<file path="src/rtl/la_bitstream_bridge.sv">
// la_bitstream_bridge: host-to-decoder bridge over LA pins; toggle-synced word FIFO streamed to the decoder, pixel/status readback
// Ports: wb_clk_i/wb_rst_i clock and sync reset; la_word_in/la_tog_in/la_oenb_tog host submission;
// la_clr_in host clear; m_data/m_valid/m_ready decoder stream; s_pix/s_pix_valid decoder pixels;
// la_ack_out/la_level_out/la_ovf_out/la_pix_out/la_cnt_out host readback.
module la_bitstream_bridge #(
  parameter int DATA_W = 16,
  parameter int DEPTH = 8,
  parameter int PIX_W = 8,
  parameter int CNT_W = 4,
  localparam int LVL_W = $clog2(DEPTH) + 1
) (
  input  logic              wb_clk_i,
  input  logic              wb_rst_i,
  input  logic [DATA_W-1:0] la_word_in,
  input  logic              la_tog_in,
  input  logic              la_oenb_tog,
  input  logic              la_clr_in,
  output logic [DATA_W-1:0] m_data,
  output logic              m_valid,
  input  logic              m_ready,
  input  logic [PIX_W-1:0]  s_pix,
  input  logic              s_pix_valid,
  output logic              la_ack_out,
  output logic [LVL_W-1:0]  la_level_out,
  output logic              la_ovf_out,
  output logic [PIX_W-1:0]  la_pix_out,
  output logic [CNT_W-1:0]  la_cnt_out
);
  localparam int PTR_W = LVL_W - 1;
  localparam logic [LVL_W-1:0] FULL = LVL_W'(DEPTH);
  logic tog_s1_q, tog_s2_q, tog_prev_q, clr_s1_q, clr_s2_q;
  logic ack_q, ack_d, ovf_q, ovf_d;
  logic [1:0] arm_q, arm_d;
  logic [PTR_W-1:0] wr_q, wr_d, rd_q, rd_d;
  logic [LVL_W-1:0] lvl_q, lvl_d;
  logic [PIX_W-1:0] pix_q, pix_d;
  logic [CNT_W-1:0] cnt_q, cnt_d;
  logic [DATA_W-1:0] mem_q [DEPTH];
  logic [DATA_W-1:0] mem_d [DEPTH];
  logic evt, pop, push, drop;
  always_comb begin
    // tog_prev keeps tracking while disarmed, so a host that left la_tog_in high causes no submission
    evt = (tog_s2_q != tog_prev_q) && (arm_q == 2'd3) && !la_oenb_tog;
    pop = (lvl_q != '0) && m_ready;
    push = evt && ((lvl_q != FULL) || pop);
    drop = evt && (lvl_q == FULL) && !pop;
    arm_d = (arm_q == 2'd3) ? arm_q : arm_q + 2'd1;
    wr_d = push ? wr_q + PTR_W'(1) : wr_q;
    rd_d = pop ? rd_q + PTR_W'(1) : rd_q;
    lvl_d = (push && !pop) ? lvl_q + LVL_W'(1) : (pop && !push) ? lvl_q - LVL_W'(1) : lvl_q;
    mem_d = mem_q;
    if (push) mem_d[wr_q] = la_word_in;
    ack_d = ack_q ^ push;
    // a drop coinciding with clear still leaves overflow set
    ovf_d = drop | (ovf_q & !clr_s2_q);
    pix_d = s_pix_valid ? s_pix : pix_q;
    cnt_d = s_pix_valid ? (clr_s2_q ? CNT_W'(1) : cnt_q + CNT_W'(1)) : (clr_s2_q ? '0 : cnt_q);
  end
  always_ff @(posedge wb_clk_i) begin
    if (wb_rst_i) begin
      {tog_s1_q, tog_s2_q, tog_prev_q, clr_s1_q, clr_s2_q, ack_q, ovf_q} <= '0;
      arm_q <= '0;
      wr_q <= '0;
      rd_q <= '0;
      lvl_q <= '0;
      pix_q <= '0;
      cnt_q <= '0;
      mem_q <= '{default: '0};
    end else begin
      tog_s1_q <= la_tog_in;
      tog_s2_q <= tog_s1_q;
      tog_prev_q <= tog_s2_q;
      clr_s1_q <= la_clr_in;
      clr_s2_q <= clr_s1_q;
      ack_q <= ack_d;
      ovf_q <= ovf_d;
      arm_q <= arm_d;
      wr_q <= wr_d;
      rd_q <= rd_d;
      lvl_q <= lvl_d;
      pix_q <= pix_d;
      cnt_q <= cnt_d;
      mem_q <= mem_d;
    end
  end
  assign m_data = mem_q[rd_q];
  assign m_valid = lvl_q != '0;
  assign la_ack_out = ack_q;
  assign la_level_out = lvl_q;
  assign la_ovf_out = ovf_q;
  assign la_pix_out = pix_q;
  assign la_cnt_out = cnt_q;
endmodule

</file>
<file path="config.mk">
export PLATFORM = asap7
export DESIGN_NAME = la_bitstream_bridge
export DESIGN_NICKNAME = d
export VERILOG_FILES = /design/src/rtl/la_bitstream_bridge.sv
export SDC_FILE = /design/constraint.sdc
export NUM_CORES = 1
export LEC_CHECK = 0
export BUFFER_PORTS_ARGS = -buffer_cell BUFx2_ASAP7_75t_R
export CAP_MARGIN = 20
export CORE_MARGIN = 2
export CORE_UTILIZATION = 54
export CORNER = TC
export CTS_BUF_LIST = BUFx4_ASAP7_75t_R BUFx8_ASAP7_75t_R
export CTS_CLUSTER_SIZE = 12
export DETAILED_ROUTE_END_ITERATION = 6
export PLACE_DENSITY_LB_ADDON = 0.1
export SYNTH_ARGS = -nofsm -noshare
export SYNTH_HDL_FRONTEND = slang
export SYNTH_SLANG_ARGS = --single-unit
</file>
<file path="constraint.sdc">
# times in ps, capacitances in fF
create_clock -name wb_clk_i -period 580 [get_ports wb_clk_i]
set_input_delay 0 -clock wb_clk_i [delete_from_list [all_inputs] [get_ports wb_clk_i]]
set_output_delay 0 -clock wb_clk_i [all_outputs]
set_load 2 [all_outputs]
</file>
### Yosys cells after proc, flatten, opt, wreduce, memory -nomap -nowiden

Cells that the tools add are included.

| storage, ports and cells | value |
|---|---|
| output and inout port bits | 35 |
| bits in registers | 159 |
| logic and storage cells | 67 |
| bits of input ports | 31 |

| operators by class | value |
|---|---|
| $add $sub $neg | 6 |
| order comparisons | 3 |
| muxes and demuxes | 11 |
| reduce and logical (&&, ||, !) cells | 17 |
| equality and inequality tests | 4 |
| bitwise operators | 5 |

Operators by type and width:

| kind | count |
|---|---|
| bitwise mux 128 bit | 1 |
| binary-select mux 16 bit (select 3 bit) | 1 |
| demux 16 bit (select 3 bit) | 1 |
| 2-to-1 mux 16 bit | 3 |
| 2-to-1 mux 4 bit | 5 |
| logical AND 1 bit | 9 |
| adder 4 x 1 -> 4 bit, second input constant | 2 |
| >= comparator 4 bit, second input constant | 2 |
| inverter 3 -> 4 bit | 2 |
| adder 3 x 1 -> 3 bit, second input constant | 2 |
| == test 4 bit, second input constant | 1 |
| zero test 1 bit | 4 |
| less-than comparator 4 x 1 -> 1 bit, second input constant | 1 |
| inequality test 4 bit, second input constant | 1 |
| nonzero test 2 bit | 2 |
| nonzero test 4 bit | 1 |
| subtractor 4 x 1 -> 4 bit, second input constant | 1 |
| adder 2 x 1 -> 2 bit, second input constant | 1 |
| == test 2 bit, second input constant | 1 |
| bitwise AND 1 bit | 1 |
| logical OR 1 bit | 1 |
| inequality test 1 bit | 1 |
| OR 1 bit | 1 |
| XOR 1 bit | 1 |

### Depth between registers and ports, before layout

Gate-level depths: netlist of run 1.

| depth | value |
|---|---|
| word-level depth | 8 |
| depth in mapped cells | 8 |
| depth with buffers taken out | 7 |

### Worst setup path before layout of run 1

Ideal clock, no wire load.

| timing | value |
|---|---|
| path kind | register to register |
| from | register lvl_q[0], in the netlist la_level_out[0] |
| to | register lvl_q[2], in the netlist la_level_out[2] |
| library setup time | 19.4 ps |
| arrival | 308.4 ps |
| setup slack | 252.2 ps |
| stages on the path, launching flop included | 9 |
| cells stage by stage | DFFHQNx1 AND3x4 AO211x2 BUFx2 NOR2x1 FAx1 OA21x2 AO22x1 AO21x1 |

| on the way | value |
|---|---|
| cells in the longest elaborated chain, start to end | 7 |
| elaborated cells on any way between the ends | 14 |
| those cells by class | 2 x add/sub; 1 x eq/ne; 2 x mux; 9 x reduce/logical |

RTL lines:

| item | RTL line | source |
|---|---|---|
| start: declaration | 35 | `logic [LVL_W-1:0] lvl_q, lvl_d;` |
| start signal: assignment | 80 | `lvl_q <= lvl_d;` |
| parallel branches: the longest is 7 deep, another holds subtractor 4 x 1 -> 4 bit | n/a |  |

Parallel ways; which one is timed is not known. The select of a mux whose other input is x is not followed.
A chain may end at the register's enable or synchronous reset.

### Final worst setup path of run 1

| timing | value |
|---|---|
| from | register rd_q[2] |
| to | output port m_data[8] |

| on the way | value |
|---|---|
| cells in the longest elaborated chain, start to end | 4 |

RTL lines:

| item | RTL line | source |
|---|---|---|
| start: declaration | 34 | `logic [PTR_W-1:0] wr_q, wr_d, rd_q, rd_d;` |
| start signal: assignment | 79 | `rd_q <= rd_d;` |
| inverter 3 -> 4 bit (implied by the code) | 86 | `assign m_data = mem_q[rd_q];` |
| binary-select mux 16 bit (select 3 bit) | 86 |  |
| 2-to-1 mux 16 bit (implied by the code) (2 in series) | 86 |  |
| end: declaration | 18 | `output logic [DATA_W-1:0] m_data,` |

Every way passes these cells. The select of a mux whose other input is x is not followed.

==> summary.md, run 1 <==
| Metric | Value |
|---|---|
| Worst r2r src | la_level_out[1] |
| Min Tclk post-route | a little over 400 ps |
| Total Routing Usage GR | 9.56% |
| # rows | 56 |
| Die Wd | just under 20 um |
| Async SR Flop Fraction | 0% |
| Total gr overflow | 0 |
| HP Start | la_word_in[13] |
| CP max FO | 17 |
| Post-synthesis sequential area ratio | 36.4% |
| R2r endpoint | mem_q[43] |
| Max stage delay on crit path | 112 ps |
| Die Span Y | roughly 19 um |
| H-tree depth | 4 |
| Biggest area consumer among synthesized cells | DFFHQNx1 |
| WS Path Type | reg -> out |
| Hold Crit Endpoint | mem_q[29] |
| Max Cap Violations | 0 |
| HPWL Detailed | around 1700 um |
| Top-count cell post-synth | DFFHQNx1 |
| CTS tree | done |
| Leakage | 140 nW |
| Cell variety after synth | 35 |
| Post-synth design cell area | approximately 130 um2 |
| Vias after detailed routing | 9508 |
| Critical path's slowest cell | DFFHQNx1 |
| Vias/cell | 7.67 |
| Fmax | around 2500 MHz |
| CORE AREA | around 230 um2 |
| Placed cell area | around 130 um2 |
| Fin area | about 140 um2 |
| Post-synth top cells | DFFHQNx1, OR2x2, OAI21x1, INVx1 |
| CP Buf/Inv Count | 2 |
| Clock transition at path regs | 23 ps |
| Worst-Skew Late Latency | 80 ps |
| Pin count of the biggest net entering global routing | 98 |
| Setup TNS | 0 ps |
| Total Wirelength | 2960 um |
| Wire length per cell | around 2.4 um |
| DRT iter0 DRCs | 300 |
| Number of synthesized register bits | 159 |
| Post-Syn Instances | 1033 |
| Clock sink total | about 160 |
| Vias in the first global route | 8573 |
| Fin. Hold Viols | 0 |
| CTS Buffer Depth | 2 |
| Top cells by area, synth | DFFHQNx1, OAI21x1, OR2x2 |
| HP Class | in -> reg |
| Net Count, Synth | between 1000 and 1500 |
| Crit end category | primary output |
| Ratio of cells with drive above 1 in the final layout | between 30% and 40% |
| Worst path cell trace | INVx1, OR3x1, OA21x2, BUFx2 |
| Area Overhead vs Synth | 9.32% |
| # diodes | 0 |
| GPL Wtd Cong | ~0.55 |
| Final ANT Viol Nets | 0 |
| Fin nets | 1147 |
| Worst-Margin Slew | around 240 ps |
| Top FF cell, synth | DFFHQNx1 |
| Outcome | finished, final reports clean |
| Yosys warning count | 1 |
| Post-Syn Area per Cell | ~0.12 um2 |
| Cell Pwr Density | 5550 nW/um2 |
| Clock Skew | between 5 and 6 ps |
| CTS Buf Count | 17 |
| Yosys top cell area share | around 36% |
| Die footprint | around 370 um2 |
| Crit-path leading delay family | buffers and inverters |
| Worst R2R Path Depth | 5 |
| First-pass DRT Iterations | 4 |
| Post-CTS sizing | 0 |
| Initial Util | around 55% |
| Critical path arrival | just over 400 ps |
| Final period util | around 69% |
| Reg2Reg Setup Slack | ~220 ps |
| Residual DRC | 0 |
| First-pass GRT wire length | 4550 um |
| Maximum VDD drop | 2470 uV |
| Hold Crit Depth | 6 |
| CP required | slightly below 600 ps |
| RSZ-0062 raised after global routing | false |
| Post CTS Setup Buffer Count | 0 |
| Io pins | 66 |
| IO Port Bufs | 65 |
| Final setup vio count | 0 |
| Worst Setup Start Kind | register |
| Slew Viols, Final | 0 |
| Relative slew slack | approximately a quarter |
| Root Driver | BUFx4 |
worst max-delay path by stage:
| stage | to | startpoint | depth (start not counted) | slack (ps) |
|---|---|---|---|---|
| global placement | la_level_out[2] | la_level_out[0] | 7 | 234 |
| finish | m_data[8] | rd_q[2] | 4 | 178 |
| detailed placement | la_level_out[2] | la_level_out[0] | 7 | 232 |
| floorplan | la_level_out[2] | la_level_out[0] | 8 | 252 |
| global route | m_data[8] | rd_q[2] | 4 | 157 |
| CTS | m_data[8] | rd_q[2] | 4 | 172 |
layer usage:
| layer | routed length [um] | part of all wire, % | track usage [%] | vias up |
|---|---|---|---|---|
| M1 | - | - | - | 3729 |
| M2 | 1180 | 40 | 22.6 | 5175 |
| M3 | 1460 | 49 | 19.4 | 524 |
| M4 | 253 | 8.5 | 2.30 | 80 |
| M5 | 69 | 2.3 | 2.00 | 0 |
| M6 | 0 | 0 | 0 | 0 |
| M7 | 0 | 0 | 0 | - |
sequential cells by signal, summed over array words and instances, names as in the netlist:
signal	flops
mem_q	128
la_pix_out	8
la_cnt_out	4
la_level_out	4
rd_q	3
wr_q	3
arm_q	2
clr_s1_q	1
clr_s2_q	1
la_ack_out	1
la_ovf_out	1
tog_prev_q	1
tog_s1_q	1
tog_s2_q	1
final cells by class:
cell class / instances / area, um2
Clock inverter: 13 / 1.91
Tap cell: 112 / 3.27
Inverter: 79 / 3.47
Sequential cell: 159 / 46.4
Timing Repair Buffer: 160 / 11.9
Fill cell: 1263 / 91.7
Multi-Input combinational cell: 698 / 69.2
Clock buffer: 19 / 3.11
where the power goes:
part           leakage, nW  switching, mW  internal (mW)  total (mW)
clock network         5.76          0.137          0.115       0.252
logic                 99.5         0.0962         0.0844       0.181
registers             35.1        0.00806          0.332       0.340
total                  140          0.241          0.531       0.773
metrics by stage:
stage | total power [mW] | util [%] | cells | hold slack (ps) | worst slack (ps)
floorplan | 0.486 | - | 1033 | 6.05 | 252
global placement | 0.524 | 55.4 | 1122 | 22.8 | 234
detailed placement | 0.523 | 55.4 | 1122 | 22.8 | 232
CTS | 0.774 | 60.2 | 1237 | 0.172 | 172
global route | 0.793 | 60.3 | 1240 | 1.37 | 157
finish | 0.773 | 60.3 | 1240 | 2.82 | 178
repair_timing:
| action | in CTS | in global routing |
|---|---|---|
| setup endpoints to repair | 0 | 0 |
| hold buffers | 83 | 3 |
| hold endpoints to repair | 144 | 4 |
worst min-delay path: stages:
cell and delay (ps):
BUFx2 15, BUFx2 17, BUFx2 20, NAND2x1 19, OR4x1 21, OAI21x1 7
cells by family (layout without fill, tap and decap cells):
logic type	Yosys count	after routing	synth area share [%]
flip-flops	159	159	36.4
AO/OA/AOI/OAI	259	259	22.0
adder cells (fa/ha/maj)	1	1	0.160
buffers and inverters	176	271	9.31
XOR/XNOR	6	6	0.755
AND/OR/NAND/NOR	432	432	31.4
placed cells by master (no fill, tap or decap), types with 4 or more instances in the layout:
master,n
INVx4,7
NAND2x1,77
OA211x2,60
OR3x2,4
DFFHQNx1,156
OA21x2,20
NOR2x1,73
BUFx8,16
AO21x1,68
OR4x1,65
AND4x1,67
OR3x1,21
BUFx2,150
AND2x2,29
INVx1,78
BUFx3,7
AND3x1,9
AO21x2,18
XNOR2x2,5
OAI21x1,82
BUFx4,4
OR2x2,84
Note: power is estimated with default switching activity, not from simulation.
==> inputs of run 2 (changes only) <==
- clock period: 580 -> 331 ps (I/O delays scaled with it)
==> run 2 against run 1 <==
Via count grew 2.0%. Sequential power grew 74%. Total power grew 82%. Critical path type unchanged.
==> summary.md, run 2 (same netlist as run 1, synthesis figures left out) <==
| Metric | Value |
|---|---|
| Crit end category | primary output |
| Max Cap Violations | 0 |
| Vias after detailed routing | 9700 |
| Critical path arrival | between 300 and 400 ps |
| Io pins | 66 |
| Clock sink total | ~160 |
| Critical path's slowest cell | DFFHQNx2 |
| Setup TNS | 0 ps |
| Register area | ~46 um2 |
| First-pass DRT Iterations | 4 |
| Max stage delay on crit path | 65 ps |
| Min Tclk post-route | 325 ps |
| Slew Viols, Final | 0 |
| Final ANT Viol Nets | 0 |
| Fmax | 3070 MHz |
| Wire length per cell | about 2.4 um |
| Fin area | around 140 um2 |
| Vias in the first global route | ~8700 |
| H-tree depth | 4 |
| Worst path cell trace | BUFx3, BUFx12f, NAND2x1, OA211x2, OR3x1, OA21x2, BUFx2 |
| Initial Util | 55.2% |
| WS Path Type | reg -> out |
| HPWL Detailed | between 1500 and 2000 um |
| Worst-Skew Late Latency | 79 ps |
| Fin nets | around 1200 |
| Max reg flops | between 100 and 150 |
| Worst-Margin Slew | ~250 ps |
| Pin count of the biggest net entering global routing | ~140 |
| Outcome | finished, final reports clean |
| Fin. Hold Viols | 0 |
| DRT iter0 DRCs | roughly 310 |
| Die Wd | around 19 um |
| Vias/cell | roughly 7.6 |
| Leakage | 151 nW |
| Footprint of the multi-input gates | just under 70 um2 |
| CORE AREA | about 230 um2 |
| Clock Skew | 4.63 ps |
| Total Routing Usage GR | roughly a tenth |
| CTS Buffer Depth | 2 |
| Worst hold margin | roughly 1.9 ps |
| First-pass GRT wire length | approximately 4500 um |
| Cell Pwr Density | around 10000 nW/um2 |
| Final setup vio count | 0 |
| Die Span Y | about 19 um |
| CTS Buf Count | 17 |
| # diodes | 0 |
| # rows | 56 |
| IO Port Bufs | 65 |
| Placed cell area | approximately 130 um2 |
| Maximum VDD drop | roughly 3600 uV |
| Relative slew slack | 22.7% |
| Total gr overflow | 0 |
| Clock transition at path regs | 19 ps |
| Ratio of cells with drive above 1 in the final layout | around two fifths |
| GPL Wtd Cong | 0.566 |
| Root Driver | BUFx4 |
| Crit-path leading delay family | buffers and inverters |
| RSZ-0062 raised after global routing | true |
| Final period util | 98.3% |
| Commonest non-fill, non-tap cell in the layout | DFFHQNx1 |
| FILL cells | 1264 |
| Total Wirelength | roughly 3000 um |
| HP Class | in -> reg |
| CTS tree | done |
| Reg with most FFs | mem_q |
| CP Buf/Inv Count | 3 |
| Residual DRC | 0 |
| Most frequent cells in the layout | DFFHQNx1, BUFx2, OR2x2 |
| Area Overhead vs Synth | 12.9% |
| CP required | 331 ps |
| CP max FO | 14 |
| Worst Setup Start Kind | register |
| Die footprint | 375 um2 |
## run 2: layer usage
layer | GRT usage [%] | wire, um | vias up | share of wire (%)
M7 | 0 | 0 | - | 0
M6 | 0 | 0 | 0 | 0
M5 | 1.85 | 55 | 0 | 1.8
M4 | 2.03 | 298 | 65 | 9.9
M3 | 19.1 | 1490 | 553 | 50
M2 | 22.8 | 1160 | 5291 | 39
M1 | - | - | 3791 | -
## run 2: power breakdown
group | switching, mW | total, mW | internal, mW
combinational | 0.191 | 0.380 | 0.189
clock | 0.238 | 0.439 | 0.201
sequential | 0.00813 | 0.590 | 0.582
total | 0.438 | 1.41 | 0.972
## run 2: path summary, 6_finish.rpt
path / startpoint / endpoint / slack, ps / cells past startpoint
worst max-delay path: rd_q[0] / m_data[11] / 6 / 7
worst min-delay path: la_word_in[0] / mem_q[80] / 2 / 5
worst max register to register: arm_q[1] / mem_q[53] / 25 / 5
worst min register to register: clr_s1_q / clr_s2_q / 52 / 1
## run 2: through the flow
step | power, mW | utilization, % | setup WS [ps] | instances
final | 1.41 | 62.3 | 5.76 | 1271
after global routing | 1.44 | 62.3 | -5.19 | 1271
after CTS | 1.37 | 61.4 | 1.93 | 1262
after detailed placement | 0.930 | 56.5 | 34.2 | 1144
after global placement | 0.929 | 56.5 | 35.5 | 1144
after floorplan | 0.852 | - | 3.15 | 1033
## run 2: final cells by class
type                    instances  share of cell area (%)
multi-input cells             698                    48.3
flip-flops and latches        159                    32.3
repair buffers                191                    11.3
inverters                      79                    2.43
well taps                     112                    2.27
clock buffers                  18                    2.14
clock inverters                14                    1.35
## run 2: repair_timing
item / 4_1_cts / 5_1_grt
endpoints found under the hold margin: 146 / 3
pin swaps: 0 / 6
gates cloned: 0 / 4
setup buffers: 3 / 2
hold buffers: 84 / 3
resized for setup: 3 / 20
endpoints found under the setup margin: 16 / 14
## run 2: worst reg2reg max path, stage delays in order, from the launching register on
cell and delay (ps):
DFFHQNx1 68, OR3x1 46, AO211x2 43, BUFx3 57, OR4x1 68, OAI21x1 10
==> inputs of run 3 (changes only) <==
- CORE_ASPECT_RATIO: not set -> 0.75
- CORE_MARGIN: 2 -> not set
- PLACE_DENSITY: not set -> 0.88
- PLACE_DENSITY_LB_ADDON: 0.1 -> not set
==> run 3 against run 2 <==
Largest power group unchanged. Worst setup slack improved by 2.7 ps. Clock-buffer cell count unchanged. Total power decreased by 0.11%. Clock skew increased by 1.1 ps. Via count increased by 2.9%. Combinational power decreased by 5%.
==> summary.md, run 3 (same netlist as run 1, synthesis figures left out) <==
| Metric | Value |
|---|---|
| Clock Skew | ~5.7 ps |
| Vias/cell | roughly 8 |
| CP max FO | 22 |
| Clock sink total | between 150 and 200 |
| Min Tclk post-route | 323 ps |
| Critical path's slowest cell | DFFHQNx2 |
| Pin count of the biggest net entering global routing | between 80 and 90 |
| Fin nets | 1176 |
| CTS tree | done |
| Slew Viols, Final | 0 |
| Die Span Y | 15.3 um |
| Leakage | 153 nW |
| Non-Filler Instances | around 1300 |
| HPWL Detailed | roughly 1700 um |
| Io pins | 66 |
| Vias in the first global route | about 9000 |
| M4 WL | between 400 and 500 um |
| CORE AREA | 230 um2 |
| HP Class | in -> reg |
| Root Driver | BUFx4 |
| Crit-path leading delay family | compound AO/OA/AOI/OAI gates |
| Clock transition at path regs | approximately 22 ps |
| CP required | approximately 330 ps |
| M3 routed WL | approximately 1400 um |
| First-pass GRT wire length | roughly 4500 um |
| Vias after detailed routing | ~10000 |
| Wire length per cell | 2.32 um |
| Total Wirelength | around 2900 um |
| Reg with most FFs | mem_q |
| Cell Pwr Density | ~9800 nW/um2 |
| IO Port Bufs | 65 |
| Ratio of cells with drive above 1 in the final layout | about two fifths |
| H-tree depth | 4 |
| Max reg flops | 128 |
| Critical path arrival | ~320 ps |
| Final Total Pwr | approximately 1.4 mW |
| Worst-Margin Slew | 183 ps |
| Most frequent cells in the layout | DFFHQNx1, BUFx2, OR2x2 |
| CTS Buf Count | 17 |
| Place WS | ~33 ps |
| CTS Buffer Depth | 2 |
| Final ANT Viol Nets | 0 |
| Final core occ | between 60% and 70% |
| Area Overhead vs Synth | 12.9% |
| Die Wd | 19.7 um |
| Total Routing Usage GR | 11.6% |
| Worst hold margin | about 3 ps |
| # diodes | 0 |
| DRT iter0 DRCs | between 200 and 300 |
| WS Path Type | reg -> out |
| Initial Util | 55.5% |
| Outcome | finished, final reports clean |
| Final setup vio count | 0 |
| Fin. Hold Viols | 0 |
| Worst-Skew Late Latency | roughly 80 ps |
| Commonest non-fill, non-tap cell in the layout | DFFHQNx1 |
| Maximum VDD drop | about 3300 uV |
| Setup ws final | approximately 8.5 ps |
| Worst Setup Start Kind | register |
| Residual DRC | 0 |
| Total gr overflow | 0 |
| Max stage delay on crit path | 59 ps |
| Fmax | around 3100 MHz |
| CP Buf/Inv Count | 3 |
| Final period util | between 90% and 100% |
| # rows | 48 |
| WL M2 | roughly 1000 um |
| Max Cap Violations | 0 |
| Relative slew slack | a little over two fifths |
| Crit end category | primary output |
| Die footprint | slightly above 300 um2 |
| Worst path cell trace | BUFx6f, BUFx16f, NAND2x1, OA211x2, AO21x1, OA21x2, BUFx2 |
| First-pass DRT Iterations | 4 |
| Placed cells | between 1000 and 1500 |
| GPL Wtd Cong | between 0.5 and 0.6 |
[run 3: final timing paths]
check                    to     startpoint  cells after the start  slack [ps]
setup / recovery  m_data[7]        rd_q[1]                      7           8
hold / removal    mem_q[54]  la_word_in[6]                      6           3
setup reg to reg  mem_q[13]       arm_q[1]                      5          23
hold reg to reg    tog_s2_q       tog_s1_q                      1          50
[run 3: timing repair]
item,4_1_cts,5_1_grt
endpoints found under the setup margin,16,16
hold endpoints to repair,148,2
hold buffers,85,1
pin swaps,0,1
resized for setup,11,16
setup buffers,4,1
gates cloned,2,1
[run 3: metrics by stage]
step                      cell area, um2  TNS, ps
final                                144        0
after global routing                 144    -2.06
after CTS                            143        0
after detailed placement             130        0
after global placement               130        0
after floorplan                      127        0
[run 3: power by group]
group | internal (mW) | total [mW] | switching (mW)
registers | 0.581 | 0.591 | 0.00938
clock network | 0.206 | 0.456 | 0.250
logic | 0.177 | 0.362 | 0.184
total | 0.964 | 1.41 | 0.444
[run 3: cell type report]
class                   count  area (um2)
multi-input cells         698        69.2
well taps                  96        2.80
clock buffers              18        3.08
clock inverters            14        2.36
inverters                  79        3.53
fillers                   984        85.6
repair buffers            189        16.5
flip-flops and latches    159        46.4
[run 3: layer usage]
metal	vias up	part of all wire [%]	track usage, %
M5	2	1.4	1.44
M6	0	0.10	0
M3	798	49	23.9
M2	5339	34	26.8
M1	3787	-	-
M7	-	0	0
M4	56	16	4.22
[run 3: tightest hold or removal path, stage by stage]
cell     delay, ps
BUFx2           15
BUFx2           18
BUFx2           20
NAND2x1         19
OR4x1           22
OAI21x1          7
